[config.mk]
export PLATFORM = ihp-sg13g2
export DESIGN_NAME = msp430_spram_arbiter
export DESIGN_NICKNAME = d
export VERILOG_FILES = /design/src/rtl/msp430_spram_arbiter.sv
export SDC_FILE = /design/constraint.sdc
export NUM_CORES = 1
export LEC_CHECK = 0
export BUFFER_PORTS_ARGS = -buffer_cell sg13g2_buf_4
export CORE_AREA = 20 20 194 197
export CTS_CLUSTER_SIZE = 7
export DETAILED_ROUTE_END_ITERATION = 7
export DIE_AREA = 0 0 214 217
export GPL_ROUTABILITY_DRIVEN = 0
export GPL_TIMING_DRIVEN = 0
export HOLD_SLACK_MARGIN = 0.03
export PLACE_DENSITY = 0.82
export SLEW_MARGIN = 0
export SYNTH_ARGS = -nofsm -noshare
export SYNTH_HDL_FRONTEND = slang
export SYNTH_SLANG_ARGS = --single-unit
[constraint.sdc]
create_clock -name clk -period 1.5 [get_ports clk]
set_input_delay 0.15 -clock clk [delete_from_list [all_inputs] [get_ports clk]]
set_output_delay 0.15 -clock clk [all_outputs]
set_load 0.01 [all_outputs]
[src/rtl/msp430_spram_arbiter.sv]
// rtl/msp430_spram_arbiter.sv - round-robin single-port RAM arbiter with burst hold; optional MSP430_SPRAM_ARB_PRIO0_EN
module msp430_spram_arbiter #(
   parameter int N         = 4,
   parameter int AW        = 32,
   parameter int DW        = 32,
   parameter int MAX_BURST = 4
) (
   input  logic                 clk,
   input  logic                 rst,
   input  logic [N-1:0]         req_en,
   input  logic [N-1:0]         req_we,
   input  logic [N-1:0][AW-1:0] req_addr,
   input  logic [N-1:0][DW-1:0] req_din,
   output logic [N-1:0]         req_gnt,
   output logic [N-1:0]         req_rvalid,
   output logic [DW-1:0]        req_dout,
   output logic                 ram_en,
   output logic                 ram_we,
   output logic [AW-1:0]        ram_addr,
   output logic [DW-1:0]        ram_din,
   input  logic [DW-1:0]        ram_dout
);

   localparam int IW = $clog2(N);

   logic          owner_vld;
   logic [IW-1:0] owner_idx;
   logic [7:0]    burst_cnt;
   logic [IW-1:0] rr_ptr;

   logic          keep;
   logic          win_vld;
   logic [IW-1:0] win_idx;
   logic          prio_hit;
   logic [IW:0]   cand;
   logic [N-1:0]  rd1_sel;
   logic [DW-1:0] dout_hold;

   // Winner selection: current owner keeps the port under the burst limit, else round-robin from rr_ptr
   always_comb begin
      keep     = owner_vld && req_en[owner_idx] && (burst_cnt < 8'(MAX_BURST));
      win_vld  = 1'b0;
      win_idx  = '0;
      prio_hit = 1'b0;
      cand     = '0;
      if (keep) begin
         win_vld = 1'b1;
         win_idx = owner_idx;
      end else begin
         // Walk downward so the candidate closest to rr_ptr is assigned last and wins
         for (int i = N - 1; i >= 0; i--) begin
            cand = {1'b0, rr_ptr} + (IW + 1)'(i);
            if (cand >= (IW + 1)'(N))
               cand = cand - (IW + 1)'(N);
            if (req_en[cand[IW-1:0]]) begin
               win_vld = 1'b1;
               win_idx = cand[IW-1:0];
            end
         end
      end
`ifdef MSP430_SPRAM_ARB_PRIO0_EN
      // Port 0 preempts everyone; ownership bookkeeping of the other ports is left untouched
      if (req_en[0]) begin
         win_vld  = 1'b1;
         win_idx  = '0;
         prio_hit = 1'b1;
      end
`endif
   end

   // One-hot grant, forced low while in reset
   always_comb begin
      req_gnt = '0;
      if (rst && win_vld)
         req_gnt[win_idx] = 1'b1;
   end

   // Ownership, burst count and round-robin pointer
   always_ff @(posedge clk or negedge rst) begin
      if (!rst) begin
         owner_vld <= 1'b0;
         owner_idx <= '0;
         burst_cnt <= '0;
         rr_ptr    <= '0;
      end else if (prio_hit) begin
         owner_vld <= owner_vld;
      end else if (win_vld) begin
         if (keep) begin
            burst_cnt <= burst_cnt + 8'd1;
         end else begin
            owner_vld <= 1'b1;
            owner_idx <= win_idx;
            burst_cnt <= 8'd1;
            rr_ptr    <= (win_idx == IW'(N - 1)) ? '0 : win_idx + IW'(1);
         end
      end else begin
         owner_vld <= 1'b0;
         burst_cnt <= '0;
      end
   end

   // RAM launch stage plus read-return tag pipeline
   always_ff @(posedge clk or negedge rst) begin
      if (!rst) begin
         ram_en     <= 1'b0;
         ram_we     <= 1'b0;
         ram_addr   <= '0;
         ram_din    <= '0;
         rd1_sel    <= '0;
         req_rvalid <= '0;
      end else begin
         ram_en     <= win_vld;
         ram_we     <= win_vld && req_we[win_idx];
         if (win_vld) begin
            ram_addr <= req_addr[win_idx];
            ram_din  <= req_din[win_idx];
         end
         rd1_sel    <= (win_vld && !req_we[win_idx]) ? req_gnt : '0;
         req_rvalid <= rd1_sel;
      end
   end

   // Keep the last returned word visible on the shared bus between returns
   always_ff @(posedge clk or negedge rst) begin
      if (!rst)
         dout_hold <= '0;
      else if (|req_rvalid)
         dout_hold <= ram_dout;
   end

   assign req_dout = (|req_rvalid) ? ram_dout : dout_hold;

endmodule
==> results of run 1 <==
registers in the layout, summed over array words and instances, names as in the netlist:
signal      count
burst_cnt       3
owner_vld       1
ram_we          1
ram_din        32
ram_en          1
rd1_sel         4
dout_hold      32
owner_idx       2
req_rvalid      4
rr_ptr          2
ram_addr       32
stage by stage:
stage / worst slack, ns / util (%) / hold WS [ns]
5_1_grt: -0.359 / 84.1 / 0.0220
3_5_place_dp: -0.705 / 65.8 / 0.184
6_report: -0.254 / 84.1 / 0.0455
2_1_floorplan: 0.157 / - / 0.184
4_1_cts: -0.247 / 81.6 / 0.0305
3_3_place_gp: -0.0665 / 63.6 / 0.184
layer usage:
layer,up-vias,share of wire [%],global-route usage (%)
Metal5,-,0.49,0
Metal4,58,13,2.41
Metal3,861,40,24.0
Metal1,4559,-,-
Metal2,4994,47,42.8
worst max-delay path, stage by stage, from the launching register on:
cell	delay [ns]
dfrbpq_2	0.20
mux2_1	0.14
nand3b_1	0.17
buf_1	0.12
a21oi_2	0.08
a21o_2	0.12
buf_16	0.08
buf_16	0.06
nand2_2	0.07
nor2_2	0.10
buf_8	0.10
repair_timing:
action,in CTS,in global routing
pin swaps,91,36
hold buffers,69,1
endpoints found under the hold margin,55,1
gates resized for setup,237,58
setup buffers,58,47
setup endpoints to repair,114,97
report_power, final:
| part | total [mW] | internal (mW) | switching [mW] |
|---|---|---|---|
| Clock | 4.64 | 3.19 | 1.45 |
| Combinational | 14.5 | 8.34 | 6.21 |
| Sequential | 6.99 | 6.28 | 0.707 |
final timing paths:
kind / from / to / slack, ns / cells after the start
min in group asynchronous: rst / ram_addr[17] / 0.36 / 3
max in group asynchronous: rst / dout_hold[15] / 0.44 / 5
hold reg to reg: rd1_sel[1] / req_rvalid[1] / 0.18 / 0
setup / recovery: owner_idx[0] / req_gnt[3] / -0.25 / 10
setup reg to reg: owner_idx[0] / ram_din[19] / -0.25 / 14
hold / removal: req_addr[7] / ram_addr[7] / 0.05 / 3
layout make-up:
type / count / area share, %
buffer: 70 / 5.08
clock buffer: 49 / 5.92
clock inverter: 14 / 0.300
inverter: 135 / 2.90
multi-input combinational: 554 / 25.2
sequential: 114 / 22.0
timing repair buffer: 654 / 38.6
cells by family after synthesis:
| logic type | share of synthesized area [%] |
|---|---|
| DFF | 41.8 |
| and+or+nand+nor | 17.6 |
| xor gates and xnor gates | 0.326 |
| muxes | 4.90 |
| AOI/OAI and AO/OA | 23.1 |
| buffers and inverters | 12.3 |
cell usage in the layout, fill, tap and decap left out, drive strengths merged:
master       synthesis  layout
o21ai               53      53
a22oi               53      53
nand3                3       3
or2                  1       1
mux4                 1       1
nor3                95      95
buf                 76     703
nand3b               3       3
nand4                3       3
and3                 3       3
xor2                 2       2
xnor2                1       1
dfrbpq             114     114
nand2               10      10
mux2                34      34
a221oi              38      38
and2                 4       4
a21o                67      67
a21oi               68      68
nor2b                1       1
nor4                 1       1
nand2b              39      39
and4                 2       2
dlygate4sd3          0      70
nor2                72      72
inv                135     149
==> results.md, run 1 <==
* Seq/Total Area, Yosys at 41.8%
* Final ANT Viol Nets at 0
* Vias in the first global route at about 9.9k
* H-tree Lvls at 5
* Clock sink count at around 110
* Syn Inst Count at approximately 900
* Cell taking the most area after synthesis: dfrbpq_1
* Largest net degree at the start of global routing at 17
* Top Ports at approximately 400
* LEAKAGE at 655 nW
* CTS tree: built
* Synth top area share at between 40% and 50%
* Final worst path period need at ~1.8 ns
* Worst-margin pin slew at between 0.3 and 0.4 ns
* Setup ws final at -0.254 ns
* Hold Crit Class: input port to register
* Post-synthesis cell type count at 35
* Drt first pass iters at 5
* WL per Instance at between 40 and 50 um
* WL Metal4 at 8190 um
* Routed wl Metal3 at approximately 25000 um
* Worst EP required at ~1.4 ns
* Buffers added on ports at 403
* Drt drc at 0
* Synth Flop Type: dfrbpq_1
* Pwr Density at just over 1000 nW/um2
* Synth Warn # at 1
* Cell Rows at 46
* Post-DP HPWL at just under 40000 um
* Placed Instances at about 1.4k
* Kind of critical path: register to output pin
* Final Cell Area at 25400 um2
* CP endpoint kind: output pin
* CTS root buffer: buf_8
* # nets final at around 1.9k
* # fillers at 938
* First-pass GRT wire length at ~85000 um
* Max Clk Rate at ~570 MHz
* Routed WL at 64400 um
* Clk slew on worst S/H paths at approximately 0.020 ns
* Initial antenna violation count at 0
* Max Clock Skew at 0.0122 ns
* Total core area at around 30000 um2
* Failing checks: fanout limit, setup timing
* Register Area at approximately 5600 um2
* Chip Height at around 220 um
* Fin Setup TNS at -7.34 ns
* Final Hold Fails at 0
* Worst slew margin at between 80% and 90%
* Max IR drop VDD at between 10 and 15 mV
* Final period util at 117%
* Fin cells at about 1.6k
* Register bit count reported by yosys at 114
* Fraction of layout cells with a size suffix above 1 at a little over two fifths
* Max Slew Vio Count at 0
* WP data arrival at roughly 1.6 ns
* Synth area leaders: dfrbpq_1 (42%), a21o_1 (6.4%), inv_1 (5.5%)
* Overall Power at 26.2 mW
* Max-fanout violation count at 1
* Status: finished, violations left
* Critical Path Source Type: register
* Die width at ~210 um
* Diode count at 0
* Drt via density at 6.59
* Area Overhead vs Synth at 90.2%
* Worst-case clock buffer depth at 3
* Grt ovf at 0
* Synth cell count leaders: inv_1 (134), dfrbpq_1 (114), nor2_1 (70), a21o_1 (67), a21oi_1 (67)
* Count leader, synth: inv_1
* Post-Syn Nets at 1177
* Die area at 46400 um2
* Multi-input gate area at roughly 6400 um2
* Crit-path max FO at 4
* CTS Buf Count at 49
* DR vias at 10.5k
* Placed cell area at 19900 um2
* Initial Utilization at approximately 44%
* Wl on Metal2 at 30400 um
* Initial DRC Count at 1080
* Clk Latency, worst-skew pair at 0.38 ns
* RSZ-0062 raised after global routing: yes
* Tap Cells at 0
* Synth Cell Area at 13400 um2
* GRT Util Overall at approximately 17%
* Max-Cap Viols at 0
* Avg Inst Size Synth at between 15 and 20 um2
* Final setup fails at 70
(Power assumes the default switching activity.)
==> run 2: changes to the inputs <==
--- a/config.mk
+++ b/config.mk
@@ -5,15 +5,16 @@
 export SDC_FILE = /design/constraint.sdc
 export NUM_CORES = 1
 export LEC_CHECK = 0
+export ABC_AREA = 1
 export BUFFER_PORTS_ARGS = -buffer_cell sg13g2_buf_4
-export CORE_AREA = 20 20 194 197
+export CORE_AREA = 20 20 192 195
 export CTS_CLUSTER_SIZE = 7
 export DETAILED_ROUTE_END_ITERATION = 7
-export DIE_AREA = 0 0 214 217
+export DIE_AREA = 0 0 212 215
 export GPL_ROUTABILITY_DRIVEN = 0
 export GPL_TIMING_DRIVEN = 0
 export HOLD_SLACK_MARGIN = 0.03
-export PLACE_DENSITY = 0.82
+export PLACE_DENSITY = 0.83
 export SLEW_MARGIN = 0
 export SYNTH_ARGS = -nofsm -noshare
 export SYNTH_HDL_FRONTEND = slang
==> run 2 against run 1 <==
The run still ends with fanout limit, setup timing unresolved. Maximum frequency shrank 18%. Non-clock buffer count fell by 16. Final cell count up 1.1%. Core utilization fell by 0.29 points. Routed wire length is 0.81% lower. Clock-buffer cell count unchanged. First-iteration DRC count shrank 3.1%.
==> results.md, run 2 <==
* Post-DP HPWL at approximately 43000 um
* Final setup fails at 88
* Min-delay src: req_din[69]
* Die width at 212 um
* Worst-margin pin slew at approximately 0.35 ns
* Initial Utilization at between 40% and 50%
* RSZ-0062 raised after global routing: yes
* CTS root buffer: buf_8
* Diode count at 0
* Core Util, Final at about 84%
* Hold Crit Class: input port to register
* Max-fanout violation count at 1
* Initial DRC Count at around 1.0k
* Total core area at between 20000 and 30000 um2
* Tap Cells at 0
* Max Clock Skew at 0.0205 ns
* Seq/Total Area, Yosys at between 40% and 50%
* Area Overhead vs Synth at 88.3%
* Register bit count reported by yosys at 114
* Synth Flop Type: dfrbpq_1
* Final Hold Fails at 0
* Clock sink count at ~110
* Max Slew Vio Count at 0
* CTS tree: built
* Largest net degree at the start of global routing at 17
* Final worst path period need at ~2.1 ns
* Synth Cell Area at ~13000 um2
* Avg Inst Size Synth at between 10 and 15 um2
* Drt via density at 6.53
* Most frequent cells in the layout: buf_4 (391), nand3_1 (155), buf_1 (135)
* Fraction of layout cells with a size suffix above 1 at between 40% and 50%
* Final period util at 142%
* Worst path max stage delay at around 0.20 ns
* Slowest stage cell, crit path: dfrbpq_2
* Buffers added on ports at 403
* Cell Rows at 45
* Crit-path max FO at 8
* Clk Latency, worst-skew pair at 0.38 ns
* Fin cells at 1607
* Worst-case clock buffer depth at 3
* WL per Instance at 39.7 um
* Status: finished, violations left
* Count leader, synth: nand3_1
* Placed Instances at approximately 1.4k
* CP endpoint kind: output pin
* Max Clk Rate at between 400 and 500 MHz
* H-tree Lvls at 5
* Post-synthesis cell type count at 26
* Synth cell count leaders: nand3_1 (155), dfrbpq_1 (114), nand4_1 (110), nor2b_1 (102), nor2_1 (76)
* Crit path max-delay family: simple AND/OR/NAND/NOR gates
* Fin Setup TNS at -36.10 ns
* Kind of critical path: register to output pin
* Final Cell Area at between 20000 and 25000 um2
* Failing checks: fanout limit, setup timing
* Cell taking the most area after synthesis: dfrbpq_1
* # nets final at ~1.9k
* Hold-critical path depth at 5
* Most used cell, CP: nand2_2
* Chip Height at approximately 220 um
* Critical path cell sequence: buf_16 -> inv_8 -> nand2_1 -> nand2_2 -> nor2_2 -> nor2_2 -> nand2_2 -> nand2_2 -> nand2_2 -> nand3_1 -> buf_2 -> nand2_2 -> buf_8 -> buf_2 -> nand2_2 -> buf_8 -> inv_2 -> nand2_2 -> inv_2 -> buf_8
* Synth Warn # at 1
* Synth top area share at a little over two fifths
* Worst EP required at approximately 1.4 ns
* Clk slew on worst S/H paths at around 0.02 ns
* Grt ovf at 0
* Final ANT Viol Nets at 0
* Reg2reg end: ram_din[16]
* Vias in the first global route at roughly 9.5k
* R2R Path Start: rr_ptr[0]
* Critical Path Source Type: register
* Drt drc at 0
* Worst slew margin at about 86%
* Routed WL at about 64000 um
* DR vias at between 10k and 15k
* Initial antenna violation count at 0
* GRT Util Overall at 16.4%
* Hold endpoint: ram_din[5]
* Setup ws final at -0.632 ns
* Placed cell area at approximately 20000 um2
* Die area at about 46000 um2
* Largest regs: dout_hold x32, ram_addr x32, ram_din x32
* Synth area leaders: dfrbpq_1 (43%), nand3_1 (11%), nand4_1 (9.2%)
* Post-Syn Nets at roughly 1.2k
* Commonest non-fill, non-tap cell in the layout: buf_4
* Worst Reg2Reg Path Length in Cells at 23
* First-pass GRT wire length at between 80000 and 90000 um
* Syn Inst Count at ~920
* Max-Cap Viols at 0
* Top Ports at 404
* Register-to-Register Setup Slack at -0.62 ns
* Drt first pass iters at 5
* Bufs and invs on worst path at 9
* CTS Buf Count at 49
* WP data arrival at ~2.0 ns
run 2: cell types whose count changed after synthesis, moves of 25 or more:
cell | previous run | this run
a21o_1 | 67 | 0
a21oi_1 | 67 | 3
a221oi_1 | 38 | 0
a22oi_1 | 53 | 0
buf_1 | 28 | 59
inv_1 | 134 | 67
nand2b_1 | 39 | 64
nand3_1 | 3 | 155
nand4_1 | 3 | 110
nor2b_1 | 0 | 102
nor3_1 | 54 | 6
nor3_2 | 41 | 0
run 2: kinds of logic (layout without fill, tap and decap cells):
group / Yosys count / in the layout / share of synthesized area [%]
AOI/OAI and AO/OA: 55 / 55 / 3.83
muxes: 32 / 32 / 4.46
xor gates and xnor gates: 3 / 3 / 0.335
and+or+nand+nor: 562 / 562 / 39.5
buffers and inverters: 155 / 841 / 8.91
DFF: 114 / 114 / 42.9
run 2: through the flow:
step	hold WS, ns	setup WS [ns]
floorplan	0.184	0.0723
global placement	0.184	-0.258
detailed placement	0.184	-1.11
CTS	0.0302	-0.430
global route	0.0106	-0.739
finish	0.0450	-0.632
run 2: area by class of cell:
| type | count | area (um2) |
|---|---|---|
| Sequential cell | 114 | 5590 |
| Clock inverter | 14 | 76.2 |
| Fill cell | 971 | 4720 |
| Buffer | 80 | 1260 |
| Multi-Input combinational cell | 652 | 6400 |
| Timing Repair Buffer | 628 | 9270 |
| Inverter | 70 | 405 |
| Clock buffer | 49 | 1500 |
run 2: what timing repair did:
item | 4_1_cts | 5_1_grt
hold endpoints to repair | 25 | 1
hold buffers | 25 | 1
pin swaps | 35 | 42
setup buffers | 59 | 47
setup endpoints to repair | 102 | 106
resized for setup | 273 | 67
run 2: worst max-delay path by stage:
stage                         start      endpoint  slack, ns  depth (start not counted)
after floorplan           rr_ptr[0]  ram_addr[15]       0.07                         17
after global placement    rr_ptr[0]   ram_din[17]      -0.26                         16
after detailed placement  rr_ptr[0]    ram_din[8]      -1.11                         19
after CTS                 rr_ptr[0]    req_gnt[0]      -0.43                         16
after global routing      rr_ptr[0]    req_gnt[2]      -0.74                         20
final                     rr_ptr[0]    req_gnt[2]      -0.63                         20
run 2: metal layers:
layer | wire, um | global-route usage [%] | vias up | share of wire (%)
Metal1 | - | - | 4585 | -
Metal2 | 29600 | 40.9 | 5029 | 46
Metal3 | 27400 | 25.4 | 836 | 43
Metal4 | 6670 | 1.39 | 37 | 10
Metal5 | 205 | 0 | - | 0.32
run 2: tightest hold or removal path: cells and delay by family:
| kind | cells | cell delay [ns] |
|---|---|---|
| simple gates | 2 | 0.09 |
| compound gates | 1 | 0.06 |
| buf+inv | 2 | 0.09 |
Power of run 2 is left out: the tool's default activity adds up to more than one toggle a clock period on the data nets, which glitch-free logic cannot reach.
==> run 3: changes to the inputs <==
--- a/config.mk
+++ b/config.mk
@@ -6,7 +6,7 @@
 export NUM_CORES = 1
 export LEC_CHECK = 0
 export ABC_AREA = 1
-export BUFFER_PORTS_ARGS = -buffer_cell sg13g2_buf_4
+export BUFFER_PORTS_ARGS = -buffer_cell sg13g2_buf_1
 export CORE_AREA = 20 20 192 195
 export CTS_CLUSTER_SIZE = 7
 export DETAILED_ROUTE_END_ITERATION = 7
==> run 3 against run 2 <==
The run still ends with fanout limit, setup timing unresolved. Via count is 7.6% lower. Register-to-register slack better by 0.19 ns. Setup slack better by 0.18 ns.
==> results.md, run 3 (synthesized netlist as in run 2, its figures left out) <==
* Max Slew Vio Count at 0
* DR vias at 9692
* Initial Utilization at 44.5%
* Status: finished, violations left
* Placed Instances at between 1k and 1.5k
* Commonest non-fill, non-tap cell in the layout: buf_1
* H-tree Lvls at 5
* WP data arrival at roughly 1.8 ns
* Diode count at 0
* CTS root buffer: buf_8
* Drt first pass iters at 5
* Fin cells at about 1.6k
* Worst-margin pin slew at 0.309 ns
* Bufs and invs on worst path at 7
* # fillers at around 1.3k
* Top Ports at between 400 and 500
* Slowest stage cell, crit path: dfrbpq_2
* Die width at between 200 and 250 um
* Buffers added on ports at just over 400
* Chip Height at approximately 220 um
* Worst slew margin at between 80% and 90%
* Die area at roughly 46000 um2
* Final Hold Fails at 0
* Kind of critical path: register to output pin
* Max Clk Rate at a little over 500 MHz
* Initial antenna violation count at 0
* Drt via density at approximately 6.2
* Routed WL at 54600 um
* Metal3 GRT Util at a little under a quarter
* Setup ws final at -0.451 ns
* Crit-path max FO at 8
* Post-DP HPWL at about 42000 um
* Post-place setup slack at -1.08 ns
* Vias in the first global route at about 9.3k
* Tap Cells at 0
* RSZ-0062 raised after global routing: yes
* CTS Buf Count at 49
* Hold Crit Class: input port to register
* Critical path cell sequence: buf_16 -> xnor2_1 -> nor2_2 -> nor2_2 -> nand2_2 -> nand3_1 -> nand3_1 -> buf_4 -> nand2_2 -> buf_8 -> buf_16 -> buf_16 -> nand3_1 -> inv_1 -> buf_8
* Crit path max-delay family: buffers and inverters
* Final ANT Viol Nets at 0
* Initial DRC Count at between 800 and 900
* Metal4 global-route usage at less than 1%
* Worst-case clock buffer depth at 3
* CTS tree: built
* Worst EP required at between 1 and 1.5 ns
* Final period util at 130%
* Cell Rows at 45
* WL per Instance at between 30 and 40 um
* CP endpoint kind: output pin
* GRT Util Overall at 15.4%
* Max-fanout violation count at 1
* Grt ovf at 0
* Metal2 GRT Util at 39.2%
* Most frequent cells in the layout: buf_1 (481), nand3_1 (155), dfrbpq_1 (113)
* Largest net degree at the start of global routing at 17
* First-pass GRT wire length at roughly 77000 um
* Final Cell Area at 21400 um2
* Grt peak-use layer: Metal2
* Max-Cap Viols at 0
* Fraction of layout cells with a size suffix above 1 at between 10% and 20%
* Failing checks: fanout limit, setup timing
* Final setup fails at 77
* Max Clock Skew at about 0.01 ns
* Area Overhead vs Synth at 64.3%
* Clk slew on worst S/H paths at around 0.020 ns
* Clock sink count at approximately 110
* Placed cell area at between 15000 and 20000 um2
* Clk Latency, worst-skew pair at roughly 0.37 ns
* Critical Path Source Type: register
* Total core area at roughly 29000 um2
* Drt drc at 0
* Final Hold Slack at roughly 0.054 ns
* Final worst path period need at 1.95 ns
* # nets final at 1852
* Largest regs: dout_hold x32, ram_addr x32, ram_din x32
* Worst path max stage delay at roughly 0.2 ns
-- run 3: changes by cell type in the layout (fill, tap and decap cells not counted), moves of 10 or more --
cell / previous run / this run
buf_8: 108 / 90
mux2_2: 11 / 1
mux2_1: 21 / 31
buf_1: 135 / 481
buf_4: 391 / 19
-- run 3: worst paths after layout --
path | slack, ns | cells past startpoint | to | from
worst max register to register | -0.43 | 21 | ram_din[2] | rr_ptr[0]
min in group asynchronous | 0.20 | 2 | ram_addr[9] | rst
worst min-delay path | 0.05 | 5 | ram_din[23] | req_din[23]
worst max-delay path | -0.45 | 15 | req_gnt[0] | rr_ptr[0]
max in group asynchronous | 0.40 | 5 | req_rvalid[2] | rst
worst min register to register | 0.20 | 0 | req_rvalid[1] | rd1_sel[1]
-- run 3: metrics by stage --
step | util, % | TNS, ns
after global placement | 54.5 | -203.87
after floorplan | - | 0
after global routing | 73.1 | -36.77
final | 73.1 | -26.67
after detailed placement | 56.9 | -64.93
after CTS | 72.0 | -21.30
-- run 3: repair_timing --
action                                  in CTS  in global routing
hold buffers                                32                  0
resized for setup                          278                 61
endpoints found under the hold margin       32                  0
endpoints found under the setup margin     102                102
setup buffers                               55                 15
cloned                                       0                  0
pin swaps                                   34                 28
-- run 3: final cells by class --
cell class	instances	area (um2)	share of cell area, %
clock buffer	49	1500	7.04
clock inverter	14	76.2	0.357
buffer	82	1370	6.41
inverter	70	419	1.96
timing repair buffer	585	6020	28.2
multi-input combinational	652	6400	29.9
sequential	114	5590	26.1
-- run 3: routing by layer --
| metal | vias to the layer above | wire [um] |
|---|---|---|
| Metal1 | 4518 | - |
| Metal2 | 4566 | 26400 |
| Metal3 | 597 | 24300 |
| Metal4 | 11 | 3780 |
| Metal5 | - | 34 |
-- run 3: worst reg2reg max path, delay by kind of cell (launching register included) --
kind | cells | stage delay, ns
buffers and inverters | 10 | 0.80
XOR/XNOR | 1 | 0.13
AND/OR/NAND/NOR | 10 | 0.67
flip-flops | 1 | 0.19
Power of run 3 is left out for the same reason.
